## config.mk

```make
export PLATFORM = asap7
export DESIGN_NAME = des_key_sched
export DESIGN_NICKNAME = d
export VERILOG_FILES = /design/src/rtl/des_pkg.sv /design/src/rtl/des_pc2.sv /design/src/rtl/des_key_sched.sv
export SDC_FILE = /design/constraint.sdc
export NUM_CORES = 1
export LEC_CHECK = 0
export ABC_AREA = 1
export BUFFER_PORTS_ARGS = -buffer_cell BUFx4_ASAP7_75t_R
export CAP_MARGIN = 10
export CORE_MARGIN = 1.5
export CORE_UTILIZATION = 46
export CORNER = TC
export CTS_CLUSTER_DIAMETER = 8
export DETAILED_ROUTE_END_ITERATION = 16
export PLACE_DENSITY = 0.78
export REMOVE_ABC_BUFFERS = 1
export SLEW_MARGIN = 25
export SYNTH_ARGS = -nofsm -noshare
export SYNTH_HDL_FRONTEND = slang
export SYNTH_SLANG_ARGS = --single-unit
```

## constraint.sdc

```tcl
# times in ps, capacitances in fF
create_clock -name clk -period 280 [get_ports clk]
set_input_delay 42 -clock clk [delete_from_list [all_inputs] [get_ports clk]]
set_output_delay 42 -clock clk [all_outputs]
set_load 10 [all_outputs]
```

## src/rtl/des_pkg.sv

```systemverilog
// ============================================================================
//  des_pkg : shared DES key-schedule constants, PC1 and C/D rotation helpers
//  Rev 1.0
// ============================================================================
`default_nettype none

package des_pkg;

    typedef enum logic {
        ST_IDLE = 1'b0,
        ST_RUN  = 1'b1
    } state_e;

    typedef enum logic {
        DIR_ENC = 1'b0,
        DIR_DEC = 1'b1
    } dir_e;

    // Left-rotation amount for rounds 1..16
    localparam logic [1:0] SHIFT_SCHED [16] = '{
        2'd1, 2'd1, 2'd2, 2'd2, 2'd2, 2'd2, 2'd2, 2'd2,
        2'd1, 2'd2, 2'd2, 2'd2, 2'd2, 2'd2, 2'd2, 2'd1
    };

    localparam int PC1_TAB [56] = '{
        57, 49, 41, 33, 25, 17,  9,  1, 58, 50, 42, 34, 26, 18,
        10,  2, 59, 51, 43, 35, 27, 19, 11,  3, 60, 52, 44, 36,
        63, 55, 47, 39, 31, 23, 15,  7, 62, 54, 46, 38, 30, 22,
        14,  6, 61, 53, 45, 37, 29, 21, 13,  5, 28, 20, 12,  4
    };

    // Bit n of the FIPS numbering lives at vector index (width - n).
    function automatic logic [55:0] pc1(input logic [63:0] key);
        logic [55:0] r;
        r = '0;
        for (int j = 0; j < 56; j++) begin
            r[55-j] = key[64-PC1_TAB[j]];
        end
        return r;
    endfunction

    function automatic logic [27:0] rot28(input logic [27:0] x, input dir_e dir,
                                          input logic [1:0] n);
        logic [27:0] r;
        if (dir == DIR_ENC) begin
            r = (n == 2'd2) ? {x[25:0], x[27:26]} : {x[26:0], x[27]};
        end else begin
            r = (n == 2'd2) ? {x[1:0], x[27:2]} : {x[0], x[27:1]};
        end
        return r;
    endfunction

    function automatic logic [55:0] cd_rotate(input logic [55:0] cd, input dir_e dir,
                                              input logic [1:0] n);
        return {rot28(cd[55:28], dir, n), rot28(cd[27:0], dir, n)};
    endfunction

endpackage

`default_nettype wire

```

## src/rtl/des_pc2.sv

```systemverilog
// ============================================================================
//  des_pc2 : DES permuted choice 2, 56-bit C/D to 48-bit subkey
//  Rev 1.0
// ============================================================================
`default_nettype none

module des_pc2 (
    input  logic [55:0] cd_i,
    output logic [47:0] sk_o
);

    localparam int PC2_TAB [48] = '{
        14, 17, 11, 24,  1,  5,  3, 28, 15,  6, 21, 10,
        23, 19, 12,  4, 26,  8, 16,  7, 27, 20, 13,  2,
        41, 52, 31, 37, 47, 55, 30, 40, 51, 45, 33, 48,
        44, 49, 39, 56, 34, 53, 46, 42, 50, 36, 29, 32
    };

    always_comb begin
        sk_o = '0;
        for (int j = 0; j < 48; j++) begin
            sk_o[47-j] = cd_i[56-PC2_TAB[j]];
        end
    end

endmodule

`default_nettype wire

```

## src/rtl/des_key_sched.sv

```systemverilog
// ============================================================================
//  des_key_sched : streaming DES / 3DES subkey generator, one subkey per cycle
//  Rev 1.0
// ============================================================================
`default_nettype none

module des_key_sched
    import des_pkg::*;
#(
    parameter int NUM_KEYS  = 1,
    parameter int OUT_IDX_W = 6
) (
    input  logic                     clk,
    input  logic                     rst_n,
    input  logic [64*NUM_KEYS-1:0]   key_in,
    input  logic                     decrypt,
    input  logic                     key_valid,
    output logic                     key_ready,
    input  logic                     flush,
    output logic [47:0]              sk_out,
    output logic [OUT_IDX_W-1:0]     sk_idx,
    output logic                     sk_last,
    output logic                     sk_valid,
    input  logic                     sk_ready,
    output logic                     busy
);

    localparam logic [1:0]           LAST_PASS = 2'(NUM_KEYS - 1);
    localparam logic [OUT_IDX_W-1:0] IDX_ONE   = OUT_IDX_W'(1);

    state_e                  state_q;
    logic [64*NUM_KEYS-1:0]  keys_q;
    logic                    dec_q;
    logic [55:0]             cd_q,     cd_d;
    logic [3:0]              round_q,  round_d;
    logic [1:0]              pass_q,   pass_d;
    logic [OUT_IDX_W-1:0]    idx_q;
    logic [47:0]             sk_out_q;
    logic                    sk_valid_q;
    logic                    sk_last_q, sk_last_d;
    logic                    key_ready_q;
    logic                    load, adv;
    logic [47:0]             pc2_sk;
    dir_e                    cur_dir;

    // Odd passes of a 3DES job run opposite to the job direction.
    function automatic dir_e pass_dir(input logic dec, input logic [1:0] pass);
        return dir_e'(dec ^ pass[0]);
    endfunction

    function automatic logic [55:0] pass_start(input logic [64*NUM_KEYS-1:0] keys,
                                               input logic dec, input logic [1:0] pass);
        logic [1:0]  kidx;
        logic [63:0] k;
        logic [55:0] cd;
        kidx = dec ? (LAST_PASS - pass) : pass;
        k    = '0;
        for (int i = 0; i < NUM_KEYS; i++) begin
            if (kidx == 2'(i)) k = keys[64*(NUM_KEYS-i)-1 -: 64];
        end
        cd = pc1(k);
        if (pass_dir(dec, pass) == DIR_ENC) cd = cd_rotate(cd, DIR_ENC, SHIFT_SCHED[0]);
        return cd;
    endfunction

    always_comb begin
        load      = (state_q == ST_IDLE) && key_valid && key_ready_q;
        adv       = (state_q == ST_RUN) && sk_valid_q && sk_ready;
        cur_dir   = pass_dir(dec_q, pass_q);
        cd_d      = cd_q;
        round_d   = round_q;
        pass_d    = pass_q;
        if (load) begin
            cd_d    = pass_start(key_in, decrypt, 2'd0);
            round_d = 4'd0;
            pass_d  = 2'd0;
        end else if (adv && !sk_last_q && (round_q == 4'd15)) begin
            cd_d    = pass_start(keys_q, dec_q, pass_q + 2'd1);
            round_d = 4'd0;
            pass_d  = pass_q + 2'd1;
        end else if (adv && !sk_last_q) begin
            // Decrypt walks the schedule backwards: right-rotate by the amount of the round being undone.
            cd_d    = cd_rotate(cd_q, cur_dir,
                                (cur_dir == DIR_ENC) ? SHIFT_SCHED[round_q + 4'd1]
                                                     : SHIFT_SCHED[4'd15 - round_q]);
            round_d = round_q + 4'd1;
        end
        sk_last_d = (round_d == 4'd15) && (pass_d == LAST_PASS);
    end

    des_pc2 u_pc2 (
        .cd_i (cd_d),
        .sk_o (pc2_sk)
    );

    always_ff @(posedge clk or negedge rst_n) begin
        if (!rst_n) begin
            state_q     <= ST_IDLE;
            keys_q      <= '0;
            dec_q       <= 1'b0;
            cd_q        <= '0;
            round_q     <= '0;
            pass_q      <= '0;
            idx_q       <= '0;
            sk_out_q    <= '0;
            sk_valid_q  <= 1'b0;
            sk_last_q   <= 1'b0;
            key_ready_q <= 1'b0;
        end else if (flush) begin
            state_q     <= ST_IDLE;
            idx_q       <= '0;
            sk_valid_q  <= 1'b0;
            sk_last_q   <= 1'b0;
            key_ready_q <= 1'b1;
        end else begin
            case (state_q)
                ST_IDLE: begin
                    key_ready_q <= 1'b1;
                    if (load) begin
                        state_q     <= ST_RUN;
                        key_ready_q <= 1'b0;
                        keys_q      <= key_in;
                        dec_q       <= decrypt;
                        cd_q        <= cd_d;
                        round_q     <= round_d;
                        pass_q      <= pass_d;
                        idx_q       <= '0;
                        sk_out_q    <= pc2_sk;
                        sk_valid_q  <= 1'b1;
                        sk_last_q   <= sk_last_d;
                    end
                end
                ST_RUN: begin
                    if (adv && sk_last_q) begin
                        state_q     <= ST_IDLE;
                        idx_q       <= '0;
                        sk_valid_q  <= 1'b0;
                        sk_last_q   <= 1'b0;
                        key_ready_q <= 1'b1;
                    end else if (adv) begin
                        cd_q        <= cd_d;
                        round_q     <= round_d;
                        pass_q      <= pass_d;
                        idx_q       <= idx_q + IDX_ONE;
                        sk_out_q    <= pc2_sk;
                        sk_last_q   <= sk_last_d;
                    end
                end
                default: state_q <= ST_IDLE;
            endcase
        end
    end

    assign key_ready = key_ready_q;
    assign sk_out    = sk_out_q;
    assign sk_idx    = idx_q;
    assign sk_last   = sk_last_q;
    assign sk_valid  = sk_valid_q;
    assign busy      = (state_q == ST_RUN);

endmodule

`default_nettype wire

```

# Yosys cells after proc, flatten, opt, wreduce, memory -nomap -nowiden
# Memories as Yosys holds them, arrays and structs flattened.
# Cells that the tools add are included.
[op_classes]
add_sub_neg = 5
mul = 0
div = 0
n_lt_le_gt_ge = 2
eq_ne = 9
shifts = 0
muxes = 61
n_bitwise = 6
n_reduce_logical = 15
[ops]
columns = ["op", "n"]
rows = [
  ["$mux 56", 8],
  ["$mux 28", 6],
  ["$mux 48", 3],
  ["$pmux 56 s2", 1],
  ["$pmux 48 s2", 1],
  ["$mux 64", 1],
  ["$mux 4", 6],
  ["$mux 6", 4],
  ["$mux 2", 11],
  ["$mux 1", 13],
  ["$pmux 6 s2", 1],
  ["$ge 5x5->1 const B", 2],
  ["$not 4->5", 2],
  ["$eq 4x4->1 const B", 2],
  ["$logic_and 1x1->1", 8],
  ["$pmux 1 s2", 4],
  ["$pmux 4 s2", 1],
  ["$add 6x1->6 const B", 1],
  ["$add 4x1->4 const B", 1],
  ["$logic_not 2->1", 2],
  ["$ne 2x2->1 const B", 2],
  ["$ne 4x2->1 const B", 1],
  ["$pmux 2 s2", 1],
  ["$reduce_and 2->1", 2],
  ["12 further kinds", 14],
]
[word_totals]
reg_bits = 185
latch_bits = 0
ram_bits = 0
romBits = 64
in_bits = 70
out_inout_bits = 58
word_cells = 111
mem_count = 2
[mem_list]
columns = ["memory", "words", "word_bits", "read_ports", "rd_clocked_by_memory_dff", "wr", "line_no", "source"]
rows = [
  ["(name not given)", 16, 2, 1, 0, 0, "des_key_sched.sv:85", ": SHIFT_SCHED[4'd15 - round_q]);"],
  ["(name not given)", 16, 2, 1, 0, 0, "des_key_sched.sv:84", "(cur_dir == DIR_ENC) ? SHIFT_SCHED[round_q + 4'd1]"],
]

# Longest topological paths before layout
# Gate-level depths: netlist (run 1).
[logic_depth]
ltp_word = 15
depth_mapped = 10
mapped_depth_nobuf = 9

# Modules after synthesis
# A second synthesis (run 1) with hierarchy kept.
[unflattened]
hier_cells = 1839
area_unflattened_um2 = 213.291
[by_module_without_submodules]
columns = ["mod", "n_inst", "cells_per_inst", "area_per_inst_um2", "seq_area_each_um2"]
rows = [
  ["des_key_sched", 1, 1791, 209.792, 67.097],
  ["des_pc2", 1, 48, 3.499, 0.000],
]

# Worst setup path before layout (run 1)
# No wires, ideal clock.
[synth_timing]
path_type = "reg2reg"
startpoint = "register sk_last_q (netlist: sk_last)"
endpoint = "register sk_out_q[0] (netlist: sk_out[0])"
setup_time_ps = 22.0
arrival_ps = 331.1
t_required_ps = 258.0
path_slack_ps = -73.1
path_stages_with_launch = 10
n_path_buf = 2
synth_period_minus_slack_ps = 353.1
cell_sequence = "DFFASRHQNx1 > INVx1 > NOR2x2 > NAND2x2 > NAND2x1 > BUFx3 > BUFx4f > AOI21x1 > NAND2x1 > AOI21x1"
[synth_via]
elab_chain_cells = 8
word_cells_on_any_way = 13
classes_between = "1 x eq/ne; 7 x mux; 5 x reduce/logical"
[synth_lines]
columns = ["element", "line_no", "source"]
rows = [
  ["start: declaration", "des_key_sched.sv:40", "logic sk_last_q, sk_last_d;"],
  ["start signal: assignment", "des_key_sched.sv:130", "sk_last_q <= sk_last_d;"],
  ["start signal: assignment", "des_key_sched.sv:146", "sk_last_q <= sk_last_d;"],
  ["$logic_not 1->1", "des_key_sched.sv:77, des_key_sched.sv:81", ""],
  ["$logic_and 1x1->1", "des_key_sched.sv:77, des_key_sched.sv:81", ""],
  ["$mux 56 or $logic_and 1x1->1 (tied branches)", "des_key_sched.sv:81, des_key_sched.sv:77", ""],
  ["$mux 56", "des_key_sched.sv:77", "end else if (adv && !sk_last_q && (round_q == 4'd15)) begin"],
  ["$mux 56", "des_key_sched.sv:73", "if (load) begin"],
  ["$mux 48", "des_key_sched.sv:140", "end else if (adv) begin"],
  ["$mux 48", "des_key_sched.sv:134", "if (adv && sk_last_q) begin"],
  ["$pmux 48 s2", "des_key_sched.sv:116", "case (state_q)"],
  ["end signal: assignment", "des_key_sched.sv:128", "sk_out_q <= pc2_sk;"],
  ["end signal: assignment", "des_key_sched.sv:145", "sk_out_q <= pc2_sk;"],
  ["end: declaration", "des_key_sched.sv:38", "logic [47:0] sk_out_q;"],
]
# Parallel ways exist; a longest one is shown, timed or not. The select of a mux whose other input is x is not followed.
# A chain may end at the register's enable or synchronous reset.

# Final worst setup path (run 1)
[layout_timing]
startpoint = "register round_q[1]"
endpoint = "register pass_q[0]"
[layout_via]
elab_chain_cells = 7
word_cells_on_any_way = 8
classes_between = "1 x eq/ne; 6 x mux; 1 x reduce/logical"
[layout_lines]
columns = ["element", "line_no", "source"]
rows = [
  ["start: declaration", "des_key_sched.sv:35", "logic [3:0] round_q, round_d;"],
  ["start signal: assignment", "des_key_sched.sv:125", "round_q <= round_d;"],
  ["start signal: assignment", "des_key_sched.sv:142", "round_q <= round_d;"],
  ["$eq 4x4->1 *", "des_key_sched.sv:77", ""],
  ["$logic_and 1x1->1 *", "des_key_sched.sv:77", ""],
  ["$mux 2 *", "des_key_sched.sv:77", ""],
  ["$mux 2 *", "des_key_sched.sv:73", ""],
  ["$mux 2", "des_key_sched.sv:140", ""],
  ["$mux 2", "des_key_sched.sv:134", ""],
  ["$pmux 2 s2 *", "des_key_sched.sv:116", ""],
  ["end signal: assignment", "des_key_sched.sv:126", "pass_q <= pass_d;"],
  ["end signal: assignment", "des_key_sched.sv:143", "pass_q <= pass_d;"],
  ["end: declaration", "des_key_sched.sv:36", "logic [1:0] pass_q, pass_d;"],
]
# Mark *: on every way between the ends. The rest lies on a longest branch, timed or not. The select of a mux whose other input is x is not followed.

==> flow_summary.toml, run 1 <==
[setup_path]
critPathSlowestCell = "DFFASRHQNx1"
rrSetupSlack_ps = -38
reg2regPathDepth = 11
arrival_ps = 383
cpLargestDelayFamily = "simple AND/OR/NAND/NOR gates"
crit_chain = "NOR2x1 > BUFx3 > NAND2x2 > NOR2x2 > NAND2x2 > BUFx6f > BUFx16f > AND2x4 > OAI21x1 > NOR2x1 > AO21x1"
worstReg2RegStart = "round_q[1]$_DFFE_PN0P_"
start_kind = "flip-flop"
critPathCapture = "pass_q[0]$_DFFE_PN0P_"
setup.worst_path.start = "round_q[1]$_DFFE_PN0P_"
rr_endpoint = "pass_q[0]$_DFFE_PN0P_"
critPathMaxStageDelay_ps = 72
required_ps = 345
cp_max_fo = 6
endpoint_kind = "flip-flop"
crit_cells = 11
critPathBufInv = 3
worstSetupPathType = "flip-flop to flip-flop"

[sta]
fmax_mhz = 3140
fin_ws_ps = -38.2
fin_skew_ps = 6.54
slew_violations = 0
slew_headroom = 0.519
hold_viol_final = 0
setup-tns-final_ps = -1786
grt_setup_unrepaired = "yes"
post-route-period-util = 1.14
tightest_slew_ps = 154
finalSetupViolCount = 60
finalCriticalPeriod_ps = 318

[die]
die-area_sq_um = 477
io_pins = 128
die_w_um = 21.8
core-area_sq_um = 350
die_h_um = 21.8
start_util = 0.466
rows = 69

[cells_and_area]
layout.nets = 1744
area_delta_synth_final_pct = 21.9
final_cell_mix = "NAND2x1, AO21x1, AOI21x1"
final_cell_count_no_fill = 1824
final_util = 0.568
drive_gt1_frac = 0.267
layout_commonest_cell = "NAND2x1"
n_antenna_cell = 0

[clock_network]
clock_latency_ps = 86
cts_made_buffers = 17
clk_pin_slew_ps = 15
cts_buffer_depth = 2
cts_num_sinks = 129
htree_num_levels = 4
cts_tree = "done"
ctsRootBufferMaster = "BUFx4"

[global_route]
use_m2 = 0.225
grtUsagem4 = 0.0267
overflow = 0
m3_usage = 0.212
grt_pass1_vias = 12200
busiest_layer = "M2"
grt_max_degree = 67
grt_pass1_wl_mm = 6.21
grt_use_total = 0.0993

[synthesis]
ys_seq_area_frac = 0.300
syn_area_sq_um = 163
synth_area_leaders = "DFFASRHQNx1, NAND2x1, AOI21x1"
synth_cell_types = 26
ys_ff_latch = 129
synth_ff_type = "DFFASRHQNx1"
async_flop_share = 1.00
syn-instance-count = 1389
synth_top_area_share = 0.300
synth_top_area_cell = "DFFASRHQNx1"
synth_warnings = 1
syn_avg_cell_area_sq_um = 0.118

[detailed_routing]
viasPerCell = 7.30
dr.pass1.iters = 4
vias = 13300
drc = 0
drt-total-wl_mm = 3.99
ant_nets = 0
wire_per_inst_um = 2.19
drtIter0Drc = 258

[hold_path]
hold_path.class = "input pin to async pin"

[placed_design]
hpwl_mm = 2.73
gp_congestion = 0.582
dp_cells = 1703
portBuffers = 119

[pwr]
total_power_mw = 3.54
power.leakage_nw = 162
ir_drop_v = 0.00616
power_density_mw_per_mm2 = 17800

[status]
outcome = "finished, violations left"
violations = "negative setup slack"

[flow_run]
maxCapViolations = 0
-- layer usage --
layer  up-vias  routed length, um
M1        5005                  -
M3         943               2040
M6           0                  0
M4          81                528
M5           0                 71
M2        7281               1350
M7           -                  0
-- how the worst min path moves through the flow --
stage	end	slack, ps	depth (start not counted)
after global routing	keys_q[18]$_DFFE_PN0P_	0.08	3
after CTS	keys_q[45]$_DFFE_PN0P_	0.5	3
after global placement	keys_q[61]$_DFFE_PN0P_	62	1
final	keys_q[45]$_DFFE_PN0P_	3	3
after floorplan	busy$_DFF_PN0_	21	0
after detailed placement	keys_q[61]$_DFFE_PN0P_	62	1
-- final cells by class --
cell class,count,area (sq um)
Timing Repair Buffer,293,31.6
Sequential cell,129,48.9
Fill cell,1783,151
Inverter,87,4.07
Clock buffer,30,5.28
Clock inverter,1,0.0875
Multi-Input combinational cell,1017,99.4
Tie cell,129,5.64
Tap cell,138,4.02
-- what timing repair did --
item | CTS | global route
pin swaps | 16 | 11
setup endpoints to repair | 62 | 68
gates resized for setup | 31 | 24
hold buffers | 58 | 10
setup buffers | 8 | 6
gates cloned | 6 | 3
endpoints found under the hold margin | 89 | 10
-- Yosys cell counts (29+ instances only) --
cell type	instances
DFFASRHQNx1	129
NOR2x1	73
AO21x1	174
OA21x2	29
AND3x1	62
AOI21x1	172
INVx1	86
NAND2x1	246
OR3x1	100
OAI21x1	60
AND2x2	62
BUFx2	143
-- tightest hold or removal path, stage by stage --
cell and delay (ps):
BUFx2 13, BUFx4 28, BUFx6f 33
-- cells by family after synthesis --
family / Yosys count / synth area share
flip-flops: 129 / 0.300
AND/OR/NAND/NOR: 575 / 0.322
XOR/XNOR: 5 / 0.00491
buffers and inverters: 243 / 0.0954
other: 1 / 0.000268
AO/OA/AOI/OAI: 436 / 0.278
-- metrics by stage --
step / hold slack, ps / setup WS [ps] / cell area, sq um
floorplan: 20.8 / -800 / 157
global placement: 62.1 / -29.5 / 184
detailed placement: 62.2 / -33.1 / 184
CTS: 0.450 / -28.9 / 196
global route: 0.0844 / -44.0 / 199
finish: 2.61 / -38.2 / 199
-- state kept, by name, summed over array words and instances, names as in the netlist --
| name | cells |
|---|---|
| sk_valid | 1 |
| keys_q | 56 |
| pass_q | 2 |
| round_q | 4 |
| dec_q | 1 |
| busy | 1 |
| sk_out | 47 |
| sk_last | 1 |
| cd_q | 9 |
| key_ready | 1 |
| sk_idx | 6 |
-- power by group --
| group | switching (mW) | leakage [nW] | internal, mW | total [mW] |
|---|---|---|---|---|
| combinational | 1.30 | 132 | 0.761 | 2.06 |
| clock | 0.223 | 7.73 | 0.378 | 0.601 |
| sequential | 0.150 | 22.3 | 0.729 | 0.879 |
| total | 1.68 | 162 | 1.87 | 3.54 |
Power figures use the tool's default switching activity.
==> inputs of run 2 (changes only) <==
- ABC_AREA: 1 -> unset
- TNS_END_PERCENT: unset -> 20
==> run 2 against run 1 <==
Compared with the run above:
- the flow still finishes with violations (negative setup slack)
- die area decreased by 10%
- sequential cell count stayed put
- synthesized area fell by 12%
- maximum frequency is 0.28% higher
- clock skew fell by 1.7 ps
- cell area shrank 10%
- utilization grew 0.67 points
- routed wire length fell by 7.6%
- total power down 1.8%
- worst setup slack improved by 0.89 ps
- sequential share of layout area increased by 2.9 points
- sequential power shrank 0.6%
==> flow_summary.toml, run 2 <==
[status]
outcome = "finished, violations left"
violations = "negative setup slack"

[setup_path]
arrival_ps = 380
endpoint_kind = "flip-flop"
reg2regPathDepth = 6
cp_max_fo = 53
worstReg2RegStart = "round_q[3]$_DFFE_PN0P_"
rrSetupSlack_ps = -37
start_kind = "flip-flop"
required_ps = 342
worstSetupPathType = "flip-flop to flip-flop"
rr_endpoint = "sk_out[9]$_DFFE_PN0P_"

[pwr]
power.leakage_nw = 143
comb_power_share = 0.576
ir_drop_v = 0.00614
seqPwrFrac = 0.251
clockPowerShare = 0.173
swShare = 0.407
power_density_mw_per_mm2 = 19500
p_int_mw = 2.06
power_switching_mw = 1.41

[die]
rows = 65
io_pins = 128
die-area_sq_um = 429
die_w_um = 20.7
start_util = 0.466
core-area_sq_um = 310
die_h_um = 20.7

[synthesis]
ys_seq_area_frac = 0.339
synth_warnings = 1
syn_area_sq_um = 144
synth_cell_types = 29
synth_ff_type = "DFFASRHQNx1"
synth_top_area_cell = "DFFASRHQNx1"
synth_area_leaders = "DFFASRHQNx1, OA211x2, AO21x1"
async_flop_share = 1.00
synth_top_area_share = 0.339
synth_commonest_cells = "AO21x1, OA211x2, BUFx2, DFFASRHQNx1, AND2x2"
syn_avg_cell_area_sq_um = 0.124
ys_ff_latch = 129
synth_most_common_cell = "AO21x1"
syn-instance-count = 1167

[placed_design]
hpwl_mm = 2.44
placedInstanceArea_sq_um = 163
portBuffers = 119
gp_congestion = 0.574
dpl_worst_slack_ps = -40.0

[sta]
post-route-period-util = 1.13
tightest_slew_ps = 178
fin_ws_ps = -37.3
finalSetupViolCount = 56
fin_skew_ps = 4.85
slew_headroom = 0.442
finalCriticalPeriod_ps = 317
grt_setup_unrepaired = "yes"
finalHoldWorstSlack_ps = 3.44
setup-tns-final_ps = -1560
fmax_mhz = 3150
hold_viol_final = 0
slew_violations = 0

[global_route]
overflow = 0
grt_use_total = 0.102
grt_pass1_vias = 11000
grt_pass1_wl_mm = 5.73
grt_max_degree = 57

[hold_path]
whs_endpoint = "keys_q[44]$_DFFE_PN0P_"
hold_depth = 3
hold_path.class = "input pin to flip-flop"
hold_start = "key_in[44]"

[cells_and_area]
multi_input_area_sq_um = 80.5
final_cell_mix = "AO21x1, OA211x2, DFFASRHQNx1, TIEHIx1, BUFx4"
area_delta_synth_final_pct = 23.5
largest_register_ffs = 56
layout_commonest_cell = "AO21x1"
layout.nets = 1532
seq_area_sq_um = 48.9
n_antenna_cell = 0
fillers = 1633
postLayoutCellArea_sq_um = 178
drive_gt1_frac = 0.434
regMostFlops = "keys_q"

[clock_network]
clock_latency_ps = 86
cts_buffer_depth = 2
htree_num_levels = 4
cts_tree = "done"
ctsRootBufferMaster = "BUFx4"
cts_num_sinks = 129
cts_made_buffers = 17
clk_pin_slew_ps = 15

[detailed_routing]
wl_m3_mm = 1.84
route.m4.wl_um = 486
wl_m2_mm = 1.26
drt-total-wl_mm = 3.69
drc = 0
viasPerCell = 7.84
wire_per_inst_um = 2.30
drtIter0Drc = 399
dr.pass1.iters = 4
vias = 12600
ant_nets = 0

[flow_run]
maxCapViolations = 0
## run 2: changes by cell type in the layout (fill, tap and decap cells not counted), sizes merged, moves of 11 or more
cell and change:
NAND2 -186, AOI21 -168, OA211 +162, AOI22 +55, AND2 +54, OAI21 -53, AND3 -41, NAND3 -26
OA21 -22, INV -18, NOR2 -13, BUF +11, OR3 +11
## run 2: worst max path at each step
stage | to | start
2_1_floorplan | busy$_DFF_PN0_ | key_ready$_DFFE_PN0P_
3_3_place_gp | cd_q[13]$_DFFE_PN0P_ | round_q[2]$_DFFE_PN0P_
3_5_place_dp | cd_q[13]$_DFFE_PN0P_ | round_q[2]$_DFFE_PN0P_
4_1_cts | sk_out[4]$_DFFE_PN0P_ | round_q[3]$_DFFE_PN0P_
5_1_grt | sk_out[30]$_DFFE_PN0P_ | round_q[2]$_DFFE_PN0P_
6_report | sk_out[9]$_DFFE_PN0P_ | round_q[3]$_DFFE_PN0P_
## run 2: layer usage
metal | part of all wire | GRT usage
M7 | 0 | 0
M6 | 0 | 0
M5 | 0.025 | 0.0222
M4 | 0.13 | 0.0228
M3 | 0.50 | 0.207
M2 | 0.34 | 0.242
## run 2: area by class of cell
class	instances	area share
flip-flops and latches	129	0.274
repair buffers	308	0.174
inverters	64	0.0160
clock inverters	6	0.00262
well taps	130	0.0213
clock buffers	26	0.0282
multi-input cells	813	0.452
tie cells	129	0.0317
## run 2: logic make-up (layout without fill, tap and decap cells)
group | count (synthesis) | after routing | synth area share
AND/OR/NAND/NOR | 393 | 393 | 0.241
flip-flops | 129 | 129 | 0.339
buffers and inverters | 224 | 404 | 0.104
AO/OA/AOI/OAI | 417 | 417 | 0.313
other | 1 | 129 | 0.000303
XOR/XNOR | 3 | 3 | 0.00333
## run 2: through the flow
step | utilization | total power, mW | cells
after floorplan | - | 2.32 | 1135
final | 0.575 | 3.48 | 1605
after detailed placement | 0.526 | 2.77 | 1464
after global routing | 0.575 | 3.58 | 1605
after CTS | 0.570 | 3.44 | 1589
after global placement | 0.526 | 2.75 | 1464
## run 2: critical path: stages (launching register included)
cell,delay [ps]
DFFASRHQNx1,68
AND4x2,33
BUFx10,30
OR3x1,43
OA211x2,37
OR4x1,38
AOI22x1,16
## run 2: repair_timing
action,4_1_cts,5_1_grt
hold endpoints to repair,95,15
setup buffers,8,0
gates resized for setup,28,8
gates cloned,8,1
pin swaps,13,14
endpoints found under the setup margin,58,58
hold buffers,77,15
## run 2: power groups by stage
| stage | Combinational (mW) | Clock, mW | Sequential, mW |
|---|---|---|---|
| global route | 2.07 | 0.626 | 0.883 |
| finish | 2.00 | 0.603 | 0.874 |
| floorplan | 1.44 | 0 | 0.875 |
| global placement | 1.88 | 0 | 0.876 |
| CTS | 1.97 | 0.607 | 0.869 |
| detailed placement | 1.89 | 0 | 0.878 |
==> inputs of run 3 (changes only) <==
- BUFFER_PORTS_ARGS: -buffer_cell BUFx4_ASAP7_75t_R -> unset
- DONT_BUFFER_PORTS: unset -> 1
- PLACE_DENSITY: 0.78 -> 0.75
- SYNTH_HIERARCHICAL: unset -> 1
- SYNTH_MINIMUM_KEEP_SIZE: unset -> 0
==> run 3 against run 2 <==
Compared with the run above:
- largest cell class unchanged
- clock skew rose by 1.5 ps
- combinational power up 47%
- synthesized area rose by 39%
- clock power hardly changed
- cell area increased by 36%
- die area increased by 33%
- cell count grew 41%
- non-clock buffer count increased by 94
- critical path type unchanged
- clock-buffer cell count shrank 2
- sequential power grew 42%
- the run still ends with negative setup slack unresolved
- synthesized cell count increased by 45%
==> flow_summary.toml, run 3 <==
[clock_network]
cts_num_sinks = 177
clock_latency_ps = 94
ctsRootBufferMaster = "BUFx4"
htree_num_levels = 4
cts_buffer_depth = 2
clk_pin_slew_ps = 17
cts_made_buffers = 17
cts_tree = "done"

[sta]
post-route-period-util = 1.25
finalHoldWorstSlack_ps = 6.26
finalCriticalPeriod_ps = 350
hold_viol_final = 0
slew_violations = 0
fmax_mhz = 2850
fin_ws_ps = -70.4
fin_skew_ps = 6.34
setup-tns-final_ps = -5827
tightest_slew_ps = 201
slew_headroom = 0.372
finalSetupViolCount = 171
grt_setup_unrepaired = "yes"

[placed_design]
hpwl_mm = 3.70
dpl_worst_slack_ps = -72.3
portBuffers = 0
gp_congestion = 0.587

[global_route]
grt_pass1_wl_mm = 8.47
grt_max_degree = 136
grt_use_total = 0.118
grt_pass1_vias = 15600
overflow = 0

[synthesis]
syn_area_sq_um = 200
syn-instance-count = 1696
syn_avg_cell_area_sq_um = 0.118
synth_warnings = 33

[pwr]
power_switching_mw = 2.05
comb_power_share = 0.614
power_density_mw_per_mm2 = 19800
p_int_mw = 2.74
seqPwrFrac = 0.260
swShare = 0.428
clockPowerShare = 0.127
total_power_mw = 4.79
power.leakage_nw = 201
ir_drop_v = 0.00968

[detailed_routing]
drtIter0Drc = 426
vias = 17800
ant_nets = 0
dr.pass1.iters = 4
viasPerCell = 7.84
wl_m3_mm = 2.89
drc = 0
wl_m2_mm = 1.80
wire_per_inst_um = 2.54
drt-total-wl_mm = 5.75
route.m4.wl_um = 874

[status]
outcome = "finished, violations left"
violations = "negative setup slack"

[setup_path]
cpLargestDelayFamily = "simple AND/OR/NAND/NOR gates"
cp_max_fo = 28
required_ps = 365
endpoint_kind = "flip-flop"
worstSetupPathType = "flip-flop to flip-flop"
arrival_ps = 436
critPathMaxStageDelay_ps = 69
critPathSlowestCell = "DFFASRHQNx1"
critPathBufInv = 3
crit_chain = "BUFx6f > AOI211x1 > BUFx6f > NOR2x2 > BUFx12f > OR3x1 > AND3x1 > OA211x2 > AO21x1 > AND2x2 > AO21x1"
start_kind = "flip-flop"

[die]
start_util = 0.468
io_pins = 128
die-area_sq_um = 569
rows = 76
core-area_sq_um = 428
die_h_um = 23.9
die_w_um = 23.9

[cells_and_area]
n_antenna_cell = 0
area_delta_synth_final_pct = 20.9
final_cell_mix = "AO21x1, BUFx2, INVx1"
layout.nets = 2175
drive_gt1_frac = 0.394
layout_commonest_cell = "AO21x1"

[hold_path]
hold_path.class = "input pin to flip-flop"

[flow_run]
maxCapViolations = 0
## run 3: cell type report
cell class,instances,area (sq um)
sequential,177,67.1
tap,152,4.43
clock buffer,24,4.37
fill,2182,186
inverter,191,8.40
timing repair buffer,402,38.2
clock inverter,4,0.306
multi-input combinational,1139,111
tie,177,7.74
## run 3: worst paths after layout
| check | start | to | slack [ps] | cells past startpoint |
|---|---|---|---|---|
| max | round_q[2]$_DFFE_PN0P_ | sk_out[0]$_DFFE_PN0P_ | -70 | 11 |
| min | key_in[62] | cd_q[41]$_DFFE_PN0P_ | 6 | 4 |
| max reg2reg | round_q[2]$_DFFE_PN0P_ | sk_out[0]$_DFFE_PN0P_ | -70 | 11 |
| min reg2reg | cd_q[49]$_DFFE_PN0P_ | cd_q[49]$_DFFE_PN0P_ | 68 | 1 |
| max in group asynchronous | rst_n | sk_out[36]$_DFFE_PN0P_ | 117 | 7 |
| min in group asynchronous | rst_n | cd_q[26]$_DFFE_PN0P_ | 11 | 5 |
## run 3: through the flow
step / area (sq um) / utilization / cells
2_1_floorplan: 194 / - / 1683
3_3_place_gp: 217 / 0.507 / 2008
3_5_place_dp: 217 / 0.507 / 2008
4_1_cts: 237 / 0.555 / 2229
5_1_grt: 242 / 0.566 / 2266
6_report: 242 / 0.566 / 2266
## run 3: worst min-delay path, cell delays in order
cell and delay [ps]:
AO21x1 19, NAND2x1 16, AND3x1 26, AOI211x1 10
## run 3: routing by layer
layer	vias to the layer above	share of wire	track usage
M1	6372	-	-
M2	9621	0.31	0.262
M3	1596	0.50	0.246
M4	177	0.15	0.0392
M5	0	0.033	0.0292
M6	0	0	0
M7	-	0	0
## run 3: repair_timing
action                                  4_1_cts  5_1_grt
setup buffers                                 9       12
endpoints found under the setup margin      175      177
gates cloned                                  1        5
hold buffers                                183       18
endpoints found under the hold margin       260       45
pin swaps                                    17       22
## run 3: power groups by stage
stage / registers, mW / clock network, mW / logic [mW]
after floorplan: 1.29 / 0 / 2.28
after global placement: 1.26 / 0 / 2.76
after detailed placement: 1.26 / 0 / 2.78
after CTS: 1.24 / 0.607 / 2.89
after global routing: 1.26 / 0.632 / 3.04
final: 1.24 / 0.606 / 2.94
